<file path="config.mk">
export PLATFORM = asap7
export DESIGN_NAME = ode_packet_transmitter_flat
export DESIGN_NICKNAME = d
export VERILOG_FILES = /design/src/rtl/ode_packet_transmitter_if.sv /design/src/rtl/ode_packet_transmitter.sv /design/src/flat_wrapper.sv
export SDC_FILE = /design/constraint.sdc
export NUM_CORES = 1
export LEC_CHECK = 0
export BUFFER_PORTS_ARGS = -buffer_cell BUFx2_ASAP7_75t_R
export CAP_MARGIN = 15
export CORE_ASPECT_RATIO = 0.7
export CORE_MARGIN = 1
export CORE_UTILIZATION = 45
export CORNER = TC
export DETAILED_ROUTE_END_ITERATION = 16
export PLACE_DENSITY = 0.69
export SLEW_MARGIN = 5
export SYNTH_ARGS = -nofsm -noshare
export SYNTH_HDL_FRONTEND = slang
export SYNTH_SLANG_ARGS = --single-unit
</file>
<file path="constraint.sdc">
# times in ps, capacitances in fF
create_clock -name CLK -period 400 [get_ports CLK]
set_input_delay 60 -clock CLK [delete_from_list [all_inputs] [get_ports CLK]]
set_output_delay 60 -clock CLK [all_outputs]
set_load 5 [all_outputs]
</file>
<file path="src/rtl/ode_packet_transmitter_if.sv">
// CPU_Bus side of the IO load protocol: beats and interrupt towards the IO module,
// per-packet acknowledge and completion coming back from its receiver.
interface ode_packet_transmitter_if;
    logic [31:0] Bus_Data;
    logic        Bus_Drive;
    logic        INT;
    logic        Load_Process;
    logic        Packet_Ack;
    logic        Done_Loading;

    modport master (
        output Bus_Data,
        output Bus_Drive,
        output INT,
        output Load_Process,
        input  Packet_Ack,
        input  Done_Loading
    );

    modport slave (
        input  Bus_Data,
        input  Bus_Drive,
        input  INT,
        input  Load_Process,
        output Packet_Ack,
        output Done_Loading
    );
endinterface

</file>
<file path="src/rtl/ode_packet_transmitter.sv">
// Host-side IO load transmitter: interrupt, header beat, then each 64-bit source word as two
// 32-bit CPU_Bus beats, pausing for a receiver acknowledge after every PACKET_WORDS words.
module ode_packet_transmitter #(
    parameter int ADDRESS_WIDTH = 13,
    parameter int DATA_WIDTH    = 64,
    parameter int PACKET_WORDS  = 16,
    parameter int ACK_TIMEOUT   = 1024
) (
    input  logic                     CLK,
    input  logic                     RST,
    input  logic                     Start,
    input  logic [ADDRESS_WIDTH-1:0] Word_Count,
    input  logic [DATA_WIDTH-1:0]    Src_Data,
    output logic [ADDRESS_WIDTH-1:0] Src_Address,
    output logic                     Src_RD_Enable,
    output logic                     Busy,
    output logic                     Done_Sending,
    output logic                     Error,
    ode_packet_transmitter_if.master bus
);

    localparam int PKT_W = (PACKET_WORDS > 1) ? $clog2(PACKET_WORDS) : 1;
    localparam int TMO_W = (ACK_TIMEOUT > 1) ? $clog2(ACK_TIMEOUT) : 1;

    typedef enum logic [2:0] {
        IDLE,
        IRQ,
        HEADER,
        FETCH,
        SEND_LO,
        SEND_HI,
        WAIT_ACK,
        WAIT_DONE
    } state_t;

    state_t                   state_q, state_d;
    logic [ADDRESS_WIDTH-1:0] addr_q, addr_d;
    logic [ADDRESS_WIDTH-1:0] sent_q, sent_d;
    logic [ADDRESS_WIDTH-1:0] wc_q, wc_d;
    logic [PKT_W-1:0]         pkt_q, pkt_d;
    logic [TMO_W-1:0]         tmo_q, tmo_d;
    logic [31:0]              hold_q, hold_d;
    logic                     done_q, done_d;
    logic                     error_q, error_d;
    logic                     last_in_pkt;

    always_ff @(posedge CLK or negedge RST) begin
        if (!RST) begin
            state_q <= IDLE;
            addr_q  <= '0;
            sent_q  <= '0;
            wc_q    <= '0;
            pkt_q   <= '0;
            tmo_q   <= '0;
            hold_q  <= '0;
            done_q  <= 1'b0;
            error_q <= 1'b0;
        end else begin
            state_q <= state_d;
            addr_q  <= addr_d;
            sent_q  <= sent_d;
            wc_q    <= wc_d;
            pkt_q   <= pkt_d;
            tmo_q   <= tmo_d;
            hold_q  <= hold_d;
            done_q  <= done_d;
            error_q <= error_d;
        end
    end

    assign last_in_pkt = (pkt_q == PKT_W'(PACKET_WORDS - 1));

    // The timeout counter defaults to clear, so it only accumulates while parked in a wait state.
    always_comb begin
        state_d = state_q;
        addr_d  = addr_q;
        sent_d  = sent_q;
        wc_d    = wc_q;
        pkt_d   = pkt_q;
        tmo_d   = '0;
        hold_d  = hold_q;
        done_d  = 1'b0;
        error_d = 1'b0;

        case (state_q)
            IDLE: begin
                if (Start) begin
                    if (Word_Count != '0) begin
                        wc_d    = Word_Count;
                        state_d = IRQ;
                    end else begin
                        done_d = 1'b1;
                    end
                end
            end
            IRQ: begin
                addr_d  = '0;
                sent_d  = '0;
                pkt_d   = '0;
                state_d = HEADER;
            end
            HEADER: state_d = FETCH;
            FETCH:  state_d = SEND_LO;
            SEND_LO: begin
                hold_d  = Src_Data[63:32];
                state_d = SEND_HI;
            end
            SEND_HI: begin
                addr_d = addr_q + 1'b1;
                sent_d = sent_q + 1'b1;
                pkt_d  = last_in_pkt ? '0 : pkt_q + 1'b1;
                // A final word landing on a packet boundary skips the acknowledge wait.
                if (sent_d == wc_q) begin
                    state_d = WAIT_DONE;
                end else if (last_in_pkt) begin
                    state_d = WAIT_ACK;
                end else begin
                    state_d = FETCH;
                end
            end
            WAIT_ACK: begin
                if (bus.Packet_Ack) begin
                    state_d = FETCH;
                end else if (tmo_q == TMO_W'(ACK_TIMEOUT - 1)) begin
                    state_d = IDLE;
                    error_d = 1'b1;
                end else begin
                    tmo_d = tmo_q + 1'b1;
                end
            end
            WAIT_DONE: begin
                if (bus.Done_Loading) begin
                    state_d = IDLE;
                    done_d  = 1'b1;
                end else if (tmo_q == TMO_W'(ACK_TIMEOUT - 1)) begin
                    state_d = IDLE;
                    error_d = 1'b1;
                end else begin
                    tmo_d = tmo_q + 1'b1;
                end
            end
            default: state_d = IDLE;
        endcase
    end

    // Outputs decode straight from the state register so reset drops the bus without waiting for a clock.
    always_comb begin
        Busy             = (state_q != IDLE);
        Src_RD_Enable    = (state_q == FETCH);
        Src_Address      = addr_q;
        Done_Sending     = done_q;
        Error            = error_q;
        bus.INT          = (state_q == IRQ);
        bus.Load_Process = (state_q == IRQ);
        bus.Bus_Drive    = 1'b0;
        bus.Bus_Data     = '0;
        case (state_q)
            HEADER: begin
                bus.Bus_Drive = 1'b1;
                bus.Bus_Data  = 32'(wc_q);
            end
            SEND_LO: begin
                bus.Bus_Drive = 1'b1;
                bus.Bus_Data  = Src_Data[31:0];
            end
            SEND_HI: begin
                bus.Bus_Drive = 1'b1;
                bus.Bus_Data  = hold_q;
            end
            default: ;
        endcase
    end

endmodule

</file>
<file path="src/flat_wrapper.sv">
// flat-port wrapper written by rule: the top's interface ports become plain ports
module ode_packet_transmitter_flat 
#(
    parameter int ADDRESS_WIDTH = 13,
    parameter int DATA_WIDTH    = 64,
    parameter int PACKET_WORDS  = 16,
    parameter int ACK_TIMEOUT   = 1024
)
  (CLK, RST, Start, Word_Count, Src_Data, Src_Address, Src_RD_Enable, Busy, Done_Sending, Error, bus_Bus_Data, bus_Bus_Drive, bus_INT, bus_Load_Process, bus_Packet_Ack, bus_Done_Loading);
  ode_packet_transmitter_if bus_i ();
  input  logic CLK;
  input  logic RST;
  input  logic Start;
  input  logic [ADDRESS_WIDTH-1:0] Word_Count;
  input  logic [DATA_WIDTH-1:0] Src_Data;
  output logic [ADDRESS_WIDTH-1:0] Src_Address;
  output logic Src_RD_Enable;
  output logic Busy;
  output logic Done_Sending;
  output logic Error;
  output wire logic [$bits(bus_i.Bus_Data)-1:0] bus_Bus_Data;
  output wire logic [$bits(bus_i.Bus_Drive)-1:0] bus_Bus_Drive;
  output wire logic [$bits(bus_i.INT)-1:0] bus_INT;
  output wire logic [$bits(bus_i.Load_Process)-1:0] bus_Load_Process;
  input wire logic [$bits(bus_i.Packet_Ack)-1:0] bus_Packet_Ack;
  input wire logic [$bits(bus_i.Done_Loading)-1:0] bus_Done_Loading;
  assign bus_Bus_Data = bus_i.Bus_Data;
  assign bus_Bus_Drive = bus_i.Bus_Drive;
  assign bus_INT = bus_i.INT;
  assign bus_Load_Process = bus_i.Load_Process;
  assign bus_i.Packet_Ack = bus_Packet_Ack;
  assign bus_i.Done_Loading = bus_Done_Loading;
  ode_packet_transmitter #(.ADDRESS_WIDTH(ADDRESS_WIDTH), .DATA_WIDTH(DATA_WIDTH), .PACKET_WORDS(PACKET_WORDS), .ACK_TIMEOUT(ACK_TIMEOUT)) u_core (.CLK(CLK), .RST(RST), .Start(Start), .Word_Count(Word_Count), .Src_Data(Src_Data), .Src_Address(Src_Address), .Src_RD_Enable(Src_RD_Enable), .Busy(Busy), .Done_Sending(Done_Sending), .Error(Error), .bus(bus_i));
endmodule
</file>
# Word level (Yosys, flattened, before mapping)
# Index checks and enable logic that the tools add are counted.
[op_classes] n_addsub=4 n_eq_ne=12 n_mux=26 reduce_logical=7
[op_table] op="32-bit one-hot mux with 3 select lines" count=1
[op_table] op="13-bit one-hot mux with 2 select lines" count=2
[op_table] op="10-bit two-way mux" count=3
[op_table] op="13-bit by 1-bit adder with 13-bit output, second input constant" count=2
[op_table] op="3-bit one-hot mux with 8 select lines" count=1
[op_table] op="3-bit two-way mux" count=7
[op_table] op="10-bit one-hot mux with 2 select lines" count=1
[op_table] op="13-bit == test" count=1
[op_table] op="13-bit nonzero test" count=1
[op_table] op="3-bit == test, second input constant" count=4
[op_table] op="10-bit by 1-bit adder with 10-bit output, second input constant" count=1
[op_table] op="10-bit == test, second input constant" count=1
[op_table] op="4-bit one-hot mux with 2 select lines" count=1
[op_table] op="1-bit two-way mux" count=7
[op_table] op="3-bit by 2-bit == test with 1-bit output, second input constant" count=2
[op_table] op="4-bit by 1-bit adder with 4-bit output, second input constant" count=1
[op_table] op="4-bit == test, second input constant" count=1
[op_table] op="4-bit two-way mux" count=1
[op_table] op="1-bit one-hot mux with 2 select lines" count=2
[op_table] op="3-bit by 1-bit == test with 1-bit output, second input constant" count=1
[op_table] op="3-bit zero test" count=1
[op_table] op="3-bit AND reduction" count=1
[op_table] op="3-bit nonzero test" count=1
[op_table] op="3-bit OR reduction" count=1
[op_table] op="other kinds (4)" count=4
[totals] register_bits=90 input_bits=82 elab_cells=58

# Logic depth before layout (Yosys ltp)
# Gate-level depths: netlist of run 1.
[logic_depth] depth_word=4 ltp_mapped=8 depth_no_buf=6

# Least setup slack after synthesis of run 1
# Ideal clock, no wire load.
[synth_path] path_type="reg2reg" startpoint="reg u_core.sent_q[2]" endpoint="reg u_core.state_q[0]" setup_time_ps=18.8 arrival_ps=304.2 required_ps=381.2 setup_slack_ps=77.1 path_stages_with_launch=8 path_buffers=1 period_less_slack_ps=322.9 cell_sequence="DFFASRHQNx1 -> OR3x1 -> BUFx3 -> OR4x1 -> XNOR2x1 -> AND5x1 -> AND5x1 -> OA21x2"
[synth_between] elab_chain_len=4
[synth_lines] item="start: declaration" line_no="ode_packet_transmitter.sv:38" rtl="logic [ADDRESS_WIDTH-1:0] sent_q, sent_d;"
[synth_lines] item="start signal: assignment" line_no="ode_packet_transmitter.sv:61" rtl="sent_q <= sent_d;"
[synth_lines] item="13-bit by 1-bit adder with 13-bit output" line_no="ode_packet_transmitter.sv:110" rtl="sent_d = sent_q + 1'b1;"
[synth_lines] item="13-bit == test" line_no="ode_packet_transmitter.sv:113" rtl="if (sent_d == wc_q) begin"
[synth_lines] item="3-bit two-way mux" line_no="ode_packet_transmitter.sv:113"
[synth_lines] item="3-bit one-hot mux with 8 select lines" line_no="ode_packet_transmitter.sv:85" rtl="case (state_q)"
[synth_lines] item="end signal: assignment" line_no="ode_packet_transmitter.sv:59" rtl="state_q <= state_d;"
[synth_lines] item="end: declaration" line_no="ode_packet_transmitter.sv:36" rtl="state_t state_q, state_d;"
# Every way passes these cells.
# A chain may end at the register's enable or synchronous reset.

# Worst setup path after layout of run 1
[layout_path] startpoint="reg u_core.state_q[0]" endpoint="out bus_Bus_Data[20]"
[layout_between] elab_chain_len=2 word_cells_on_any_way=4 classes_between="eq/ne (3); mux (1)"
[layout_lines] item="3-bit == test or 3-bit by 2-bit == test with 1-bit output (tied branches)" line_no="ode_packet_transmitter.sv:157" rtl="case (state_q)"
[layout_lines] item="32-bit one-hot mux with 3 select lines (*)" line_no="ode_packet_transmitter.sv:157"
[layout_lines] item="end: declaration" line_no="flat_wrapper.sv:21" rtl="output wire logic [$bits(bus_i.Bus_Data)-1:0] bus_Bus_Data;"
# Every way passes the cells marked *; elsewhere a longest branch is shown, timed or not.

==> results of run 1 <==
report_power, final:
part / switching, W / leakage [nW] / total (W) / internal, W
sequential: 0.0000694 / 14.1 / 0.000390 / 0.000320
combinational: 0.000356 / 48.1 / 0.000655 / 0.000300
clock: 0.0000961 / 2.09 / 0.000160 / 0.0000639
total: 0.000521 / 64.3 / 0.00120 / 0.000684
routing by layer:
layer / vias up / GRT usage (%) / share of wire [%]
M4: 87 / 4.53 / 13
M1: 2242 / - / -
M3: 439 / 17.3 / 45
M6: 0 / 0 / 0
M5: 0 / 3.53 / 4.9
M2: 3198 / 22.5 / 37
M7: - / 0 / 0
critical path: stages (launching register included):
cell and delay (ps):
DFFASRHQNx1 70, BUFx10 40, AND3x1 29, BUFx10 32, AO22x2 44, BUFx2 28
flip-flops by register name (all words and copies together), names as in the netlist:
signal               flops
u_core.Done_Sending      1
u_core.wc_q             13
u_core.state_q           3
u_core.Error             1
u_core.Src_Address      13
u_core.pkt_q             4
u_core.hold_q           32
u_core.tmo_q            10
u_core.sent_q           13
layout by cell type (no fill, tap or decap), drive strengths merged, types with 2 or more instances in the layout:
cell	n
AO22	21
AND3	32
OR4	19
TIEHI	90
AND4	9
OR2	9
NOR2	53
AND2	10
AO21	89
AOI21	2
NAND2	14
XOR2	5
DFFASRHQN	90
BUF	158
AND5	2
OR3	18
XNOR2	16
AO32	19
INV	72
OA21	19
OAI21	17
layout make-up:
class / instances / area (µm²) / share of cell area (%)
clock inverter: 5 / 0.452 / 0.489
tie: 90 / 3.94 / 4.26
clock buffer: 11 / 1.27 / 1.37
tap: 78 / 2.27 / 2.46
multi-input combinational: 360 / 36.2 / 39.2
sequential: 90 / 34.1 / 36.9
timing repair buffer: 147 / 11.3 / 12.2
inverter: 67 / 2.93 / 3.17
stage by stage:
step                instances  util [%]  hold slack [ps]  power, W
floorplan                 645         -             38.8  0.000926
global placement          832      55.5             56.9   0.00104
detailed placement        832      55.5             57.1   0.00104
CTS                       848      56.6             6.25   0.00120
global route              848      56.7             2.89   0.00125
finish                    848      56.7             8.60   0.00120
path summary, 6_finish.rpt:
| kind | from | end |
|---|---|---|
| min in group asynchronous | RST | u_core.hold_q[10] |
| setup reg to reg | u_core.sent_q[2] | u_core.state_q[0] |
| hold reg to reg | u_core.tmo_q[9] | u_core.tmo_q[9] |
| max in group asynchronous | RST | u_core.sent_q[0] |
| hold / removal | Src_Data[53] | u_core.hold_q[21] |
| setup / recovery | u_core.state_q[0] | bus_Bus_Data[20] |
kinds of logic (layout without fill, tap and decap cells):
| family | Yosys count | in the layout | synth area share (%) |
|---|---|---|---|
| flops | 90 | 90 | 44.8 |
| other cells | 1 | 90 | 0.0575 |
| simple gates | 169 | 169 | 20.3 |
| compound gates | 170 | 170 | 22.8 |
| xor+xnor | 21 | 21 | 4.47 |
| buf+inv | 105 | 230 | 7.55 |
what timing repair did:
action,in CTS,in global routing
pin swaps,0,0
endpoints found under the setup margin,13,21
resized for setup,2,11
==> impl_metrics.yaml, run 1 <==
outcome:
  outcome: "completed"
sta:
  fin_crit_ps: 391
  max_freq_mhz: 2550
  tns_ps: 0
  setup_viol: 0
  hold_violations: 0
  drv_slew: 0
  grt_setup_unrepaired: "false"
  tightest_slew_ps: 197
  layout_setup_ws_ps: 8.51
  slew_headroom_pct: 38.4
  finalCritPeriodShare_pct: 97.9
  finClkSkew_ps: 4.97
finish:
  n_antenna_cell: 0
  areaGrowthSynthToFinish_pct: 21.6
  nFillCells: 941
  layout-drive-gt1-share_pct: 29.6
  final_area_um2: 92.5
  final_nets: 847
drt:
  m4_length_um: 229
  drt_iter0_markers: 193
  vias: 5966
  finalWirelength_um: 1760
  wl_m2_um: 658
  route.detailed.drc: 0
  m3_length_um: 783
  dr.pass1.iters: 4
  viasPerCell: 7.04
  antenna_left: 0
  drt-wirelength-per-cell_um: 2.07
global_route:
  grt-ovfl-total: 0
  grt_pass1_vias: 5615
  grt_pass1_wl_um: 2780
  grtUsageTotal_pct: 9.64
  grt_max_degree: 91
yosys:
  syn-cell-area_um2: 76.1
  synth_ff_type: "DFFASRHQNx1"
  yosysTopAreaCell: "DFFASRHQNx1"
  synthArstFlopShare_pct: 100
  synth_common_cells: "90 x DFFASRHQNx1, 89 x AO21x1, 67 x INVx1, 53 x NOR2x1, 35 x BUFx2"
  ys_seq_elements: 90
  yosys_warnings: 1
  netlist.area_leader.share_pct: 44.8
  synthesis.instances: 556
  synth_cell_types: 30
  syn_area_per_cell_um2: 0.137
  yosysMostFrequentCell: "DFFASRHQNx1"
  ys_seq_area_share_pct: 44.8
  synthTopCellsByArea: "DFFASRHQNx1 45%, AO21x1 10%, NOR2x1 6.1%"
critical_path:
  cp_max_fo: 58
  setup.worst_path.class: "flop to output port"
  critPathLaunchType: "flop"
  cp.arrival_ps: 331
  endpoint_kind: "output port"
  required_ps: 340
  reg2regPathDepth: 6
  ff2ff_setup_slack_ps: 54
placed_design:
  dp_hpwl_um: 1330
  placed_area_um2: 90.5
  portBuffers: 133
  dpl_worst_slack_ps: 63.0
  place.gp.congestion: 0.567
clock_tree:
  cts_buffers: 9
  cts.sinks: 90
  postCtsHoldBufs: 0
  cts_setup_buffers: 0
  clk_latency_ps: 67
  path_clk_slew_ps: 30
  cts_buffer_depth: 2
  ctsHtreeMaxLevel: 3
  ctsRootBufferMaster: "BUFx4"
  cts_tree: "done"
pwr:
  vdd.ir_drop.worst_mv: 4.86
  power_leakage_nw: 64.3
  power_density_nw_per_um2: 13000
floorplanning:
  die_h_um: 12.9
  core_um2: 163
  die_x_um: 17.5
  dieArea_um2: 226
  start_util_pct: 46.6
  core.rowCount: 39
  pin_count: 134
run:
  drv_cap: 0
worst_hold_path:
  holdCritPathClass: "input pin to flop"
  whs_path_depth: 2
No activity file was read; power rests on OpenSTA's default activity.
==> run 2: changes to the inputs <==
--- a/config.mk
+++ b/config.mk
@@ -7,13 +7,12 @@
 export LEC_CHECK = 0
 export BUFFER_PORTS_ARGS = -buffer_cell BUFx2_ASAP7_75t_R
 export CAP_MARGIN = 15
-export CORE_ASPECT_RATIO = 0.7
+export CORE_ASPECT_RATIO = 1.1
 export CORE_MARGIN = 1
 export CORE_UTILIZATION = 45
 export CORNER = TC
 export DETAILED_ROUTE_END_ITERATION = 16
 export PLACE_DENSITY = 0.69
-export SLEW_MARGIN = 5
 export SYNTH_ARGS = -nofsm -noshare
 export SYNTH_HDL_FRONTEND = slang
 export SYNTH_SLANG_ARGS = --single-unit
==> impl_metrics.yaml, run 2 (same netlist as run 1, synthesis figures left out) <==
outcome:
  outcome: "finished with violations"
  violations: "setup timing"
worst_hold_path:
  whs_endpoint: "u_core.hold_q[14]"
  holdCritPathClass: "input pin to flop"
  hold_start: "Src_Data[46]"
  whs_path_depth: 2
placed_design:
  place.gp.congestion: 0.590
  portBuffers: 133
  place_inst: 852
  placed_area_um2: 91.1
  dp_hpwl_um: 1270
drt:
  viasPerCell: 6.80
  finalWirelength_um: 1680
  vias: 5927
  m3_length_um: 809
  drt-wirelength-per-cell_um: 1.93
  route.detailed.drc: 0
  m4_length_um: 175
  drt_iter0_markers: 155
  dr.pass1.iters: 4
  antenna_left: 0
  wl_m2_um: 603
global_route:
  grt_pass1_vias: 5529
  grt_max_degree: 82
  grt_pass1_wl_um: 2680
  grt-ovfl-total: 0
  use_m3_pct: 17.8
  top_usage_layer: "M2"
  use_m4_pct: 2.86
  grtUsageTotal_pct: 9.09
  grt_use_m2_pct: 20.2
clock_tree:
  clk_latency_ps: 66
  cts_buffer_depth: 2
  ctsHtreeMaxLevel: 3
  postCtsHoldBufs: 0
  path_clk_slew_ps: 28
  cts_tree: "done"
  cts_buffers: 9
  ctsRootBufferMaster: "BUFx4"
  cts.sinks: 90
sta:
  setup_viol: 13
  grt_setup_unrepaired: "false"
  finClkSkew_ps: 4.80
  fin_crit_ps: 406
  slew_headroom_pct: 45.9
  finalCritPeriodShare_pct: 102
  max_freq_mhz: 2460
  drv_slew: 0
  tightest_slew_ps: 173
  hold_violations: 0
  layout_setup_ws_ps: -6.25
  tns_ps: -54.0
floorplanning:
  dieArea_um2: 225
  start_util_pct: 45.6
  pin_count: 134
  core_um2: 167
  die_h_um: 15.6
  die_x_um: 14.4
  core.rowCount: 50
finish:
  layout-drive-gt1-share_pct: 29.9
  instances_no_fill: 872
  n_antenna_cell: 0
  areaGrowthSynthToFinish_pct: 22.8
  final_nets: 849
  layout_commonest_cell: "BUFx2"
  regMostFlops: "u_core.hold_q"
  largest_reg_flops: 32
  final_area_um2: 93.4
  final_cell_mix: "133 x BUFx2, 90 x DFFASRHQNx1, 90 x TIEHIx1, 89 x AO21x1, 66 x INVx1"
run:
  drv_cap: 0
critical_path:
  setup.worst_path.class: "flop to output port"
  cp.arrival_ps: 346
  required_ps: 340
  r2r_end: "u_core.state_q[0]"
  critPathLaunch: "u_core.state_q[0]"
  reg2regPathDepth: 6
  cp_max_fo: 81
  reg2reg_from: "u_core.sent_q[1]"
  ff2ff_setup_slack_ps: 51
  endpoint_kind: "output port"
  critPathLaunchType: "flop"
pwr:
  power_leakage_nw: 64.7
  power_density_nw_per_um2: 12900
  vdd.ir_drop.worst_mv: 3.12
-- run 2: cell count changes in the layout (fill, tap and decap cells not counted), sizes merged --
cell,change
BUF,+1
INV,+1
-- run 2: power breakdown --
| group | switching, W | total (W) | internal (W) |
|---|---|---|---|
| Clock | 0.0000938 | 0.000152 | 0.0000580 |
| Sequential | 0.0000690 | 0.000389 | 0.000320 |
| Combinational | 0.000357 | 0.000664 | 0.000307 |
| Total | 0.000520 | 0.00121 | 0.000685 |
-- run 2: worst max path at each step --
| stage | slack [ps] | end | cells after the start |
|---|---|---|---|
| CTS | 0.8 | bus_Bus_Data[16] | 5 |
| detailed placement | 59 | u_core.state_q[0] | 6 |
| global placement | 65 | u_core.state_q[0] | 6 |
| global route | 5 | bus_Bus_Data[16] | 5 |
| finish | -6 | bus_Bus_Data[31] | 5 |
| floorplan | 77 | u_core.state_q[0] | 7 |
-- run 2: critical path: stages (launching register included) --
cell	delay, ps
DFFASRHQNx1	68
BUFx10	34
AND3x2	29
BUFx16f	27
AO22x1	52
BUFx2	29
-- run 2: timing repair --
action	CTS	global route
setup buffers	0	2
endpoints found under the hold margin	0	0
setup endpoints to repair	11	19
resized for setup	1	12
cloned	0	2
pin swaps	0	2
-- run 2: layout make-up --
cell class	count	area (µm²)
clock inverter	6	0.481
inverter	67	2.95
fill	927	73.5
sequential	90	34.1
tie	90	3.94
timing repair buffer	149	11.6
clock buffer	10	1.12
multi-input combinational	360	36.3
tap	100	2.92
-- run 2: per-layer routing --
metal / share of wire, % / up-vias
M1: - / 2245
M6: 0 / 0
M3: 48 / 399
M7: 0 / -
M2: 36 / 3182
M5: 5.5 / 0
M4: 10 / 101
-- run 2: through the flow --
stage | setup slack (ps) | util (%) | hold WS, ps | power, W
CTS | 0.848 | 55.5 | 6.68 | 0.00119
floorplan | 77.1 | - | 38.8 | 0.000926
global route | 5.24 | 56.0 | 2.80 | 0.00125
finish | -6.25 | 56.0 | 9.69 | 0.00121
detailed placement | 59.3 | 54.6 | 57.5 | 0.00104
global placement | 65.0 | 54.6 | 57.1 | 0.00103
==> run 3: changes to the inputs <==
--- a/config.mk
+++ b/config.mk
@@ -5,6 +5,7 @@
 export SDC_FILE = /design/constraint.sdc
 export NUM_CORES = 1
 export LEC_CHECK = 0
+export ABC_AREA = 1
 export BUFFER_PORTS_ARGS = -buffer_cell BUFx2_ASAP7_75t_R
 export CAP_MARGIN = 15
 export CORE_ASPECT_RATIO = 1.1
==> impl_metrics.yaml, run 3 <==
critical_path:
  reg2reg_from: "u_core.state_q[1]"
  ff2ff_setup_slack_ps: 42
  crit_slowest_cell: "DFFASRHQNx1"
  cp_max_fo: 18
  r2r_end: "u_core.state_q[0]"
  path_cells: "INVx1, NOR2x1, AO32x1, BUFx2"
  critPathLaunchType: "flop"
  endpoint_kind: "output port"
  reg2regPathDepth: 7
  setup.worst_path.class: "flop to output port"
  cp-endpoint: "bus_Bus_Data[16]"
  cp.arrival_ps: 329
  slowest_delay_ps: 78
  required_ps: 340
  critPathLaunch: "u_core.state_q[1]"
yosys:
  synthSimpleGateAreaFrac_pct: 21.2
  syn_area_per_cell_um2: 0.135
  synth_ff_type: "DFFASRHQNx1"
  synth_cell_types: 32
  netlist.area_leader.share_pct: 45.1
  yosysTopAreaCell: "DFFASRHQNx1"
  synthXorXnorAreaFrac_pct: 3.88
  synth-compound-area-share_pct: 20.3
  synthesis.instances: 559
  yosys_warnings: 1
  ys_seq_area_share_pct: 45.1
  synth_comb_area_leader: "simple AND/OR/NAND/NOR gates"
  synth_fa_ha_area_share_pct: 0
  ys_seq_elements: 90
  synthTopCellsByArea: "DFFASRHQNx1 45%, AO21x1 7.1%, AO32x1 6.9%"
  synth_common_cells: "102 x INVx1, 90 x DFFASRHQNx1, 61 x AO21x1, 52 x AND3x1, 45 x AO32x1"
  syn-cell-area_um2: 75.6
  synthArstFlopShare_pct: 100
  yosysMostFrequentCell: "INVx1"
floorplanning:
  core_um2: 166
  die_h_um: 15.6
  core.rowCount: 50
  pin_count: 134
  die_x_um: 14.4
  start_util_pct: 45.5
  dieArea_um2: 224
drt:
  viasPerCell: 6.73
  dr.pass1.iters: 4
  drt_iter0_markers: 172
  wl_m2_um: 633
  m3_length_um: 827
  antenna_left: 0
  drt-wirelength-per-cell_um: 1.92
  vias: 5880
  m4_length_um: 161
  finalWirelength_um: 1680
  route.detailed.drc: 0
clock_tree:
  ctsRootBufferMaster: "BUFx4"
  path_clk_slew_ps: 26
  cts_buffer_depth: 2
  cts_tree: "done"
  postCtsHoldBufs: 0
  clk_latency_ps: 64
  ctsHtreeMaxLevel: 3
  cts.sinks: 90
  cts_buffers: 9
worst_hold_path:
  holdCritPathClass: "input pin to async pin"
finish:
  areaGrowthSynthToFinish_pct: 22.2
  finish.utilization_pct: 55.6
  largest_reg_flops: 32
  n_antenna_cell: 0
  layout_commonest_cell: "BUFx2"
  regMostFlops: "u_core.hold_q"
  final_nets: 852
  final_cell_mix: "134 x BUFx2, 101 x INVx1, 90 x DFFASRHQNx1, 90 x TIEHIx1, 61 x AO21x1"
  layout-drive-gt1-share_pct: 27.3
global_route:
  grt-ovfl-total: 0
  grtUsageTotal_pct: 9.10
  grt_pass1_vias: 5461
  grt_max_degree: 69
  grt_pass1_wl_um: 2680
sta:
  tightest_slew_ps: 209
  hold_violations: 0
  max_freq_mhz: 2570
  layout_setup_ws_ps: 10.8
  drv_slew: 0
  finClkSkew_ps: 4.08
  slew_headroom_pct: 34.8
  grt_setup_unrepaired: "false"
  setup_viol: 0
  fin_crit_ps: 389
  hold_slack_ps: 9.98
  tns_ps: 0
  finalCritPeriodShare_pct: 97.3
placed_design:
  dp_hpwl_um: 1260
  dpl_worst_slack_ps: 52.1
  place.gp.congestion: 0.562
  portBuffers: 133
pwr:
  vdd.ir_drop.worst_mv: 3.10
  power.switching_w: 0.000502
  swShare_pct: 43.8
  pwr-share-clk_pct: 13.9
  power_leakage_nw: 64.0
  seq_power_share_pct: 33.2
  power_density_nw_per_um2: 12400
  power.internal_w: 0.000646
  combinationalPowerShare_pct: 52.8
run:
  drv_cap: 0
outcome:
  outcome: "completed"
-- run 3: cell families after synthesis --
logic type      Yosys count
flops                    90
compound gates          147
xor+xnor                 18
simple gates            165
buf+inv                 138
other cells               1
-- run 3: stage by stage --
step	area, µm²	instances	total power (W)
after floorplan	79.5	648	0.000881
after global placement	90.5	857	0.000980
after detailed placement	90.5	857	0.000986
after CTS	92.4	874	0.00115
after global routing	92.4	874	0.00119
final	92.4	874	0.00115
-- run 3: power by group through the flow --
stage,sequential [W],clock [W],combinational (W)
6_report,0.000382,0.000160,0.000607
5_1_grt,0.000386,0.000170,0.000633
4_1_cts,0.000382,0.000163,0.000606
3_5_place_dp,0.000389,0,0.000596
3_3_place_gp,0.000388,0,0.000592
2_1_floorplan,0.000379,0,0.000502
-- run 3: how the worst min path moves through the flow --
stage	startpoint	to	slack [ps]	depth (start not counted)
after global routing	RST	u_core.hold_q[14]	11	1
after global placement	u_core.sent_q[3]	u_core.sent_q[3]	62	1
final	RST	u_core.hold_q[14]	10	1
after detailed placement	u_core.sent_q[3]	u_core.sent_q[3]	61	1
after CTS	bus_Done_Loading	u_core.Done_Sending	12	3
after floorplan	RST	u_core.Done_Sending	39	0
-- run 3: critical path, delay by kind of cell, from the launching register on --
kind	cells	cell delay [ps]
and+or+nand+nor	1	63
buffers and inverters	2	69
DFF	1	78
AOI/OAI and AO/OA	1	51
-- run 3: what timing repair did --
action / in CTS / in global routing
cloned: 1 / 0
resized for setup: 2 / 2
setup buffers: 1 / 0
setup endpoints to repair: 15 / 13
-- run 3: layout make-up --
cell class	count	area, µm²
repair buffers	141	10.5
well taps	100	2.92
tie cells	90	3.94
clock buffers	14	1.65
flip-flops and latches	90	34.1
multi-input cells	331	34.5
fillers	903	73.8
clock inverters	1	0.0729
inverters	107	4.77
-- run 3: per-layer routing --
layer,part of all wire (%),track usage (%),up-vias
M5,3.5,3.10,0
M3,49,18.4,405
M7,0,0,-
M1,-,-,2199
M2,38,20.6,3210
M4,9.6,2.39,66
M6,0,0,0
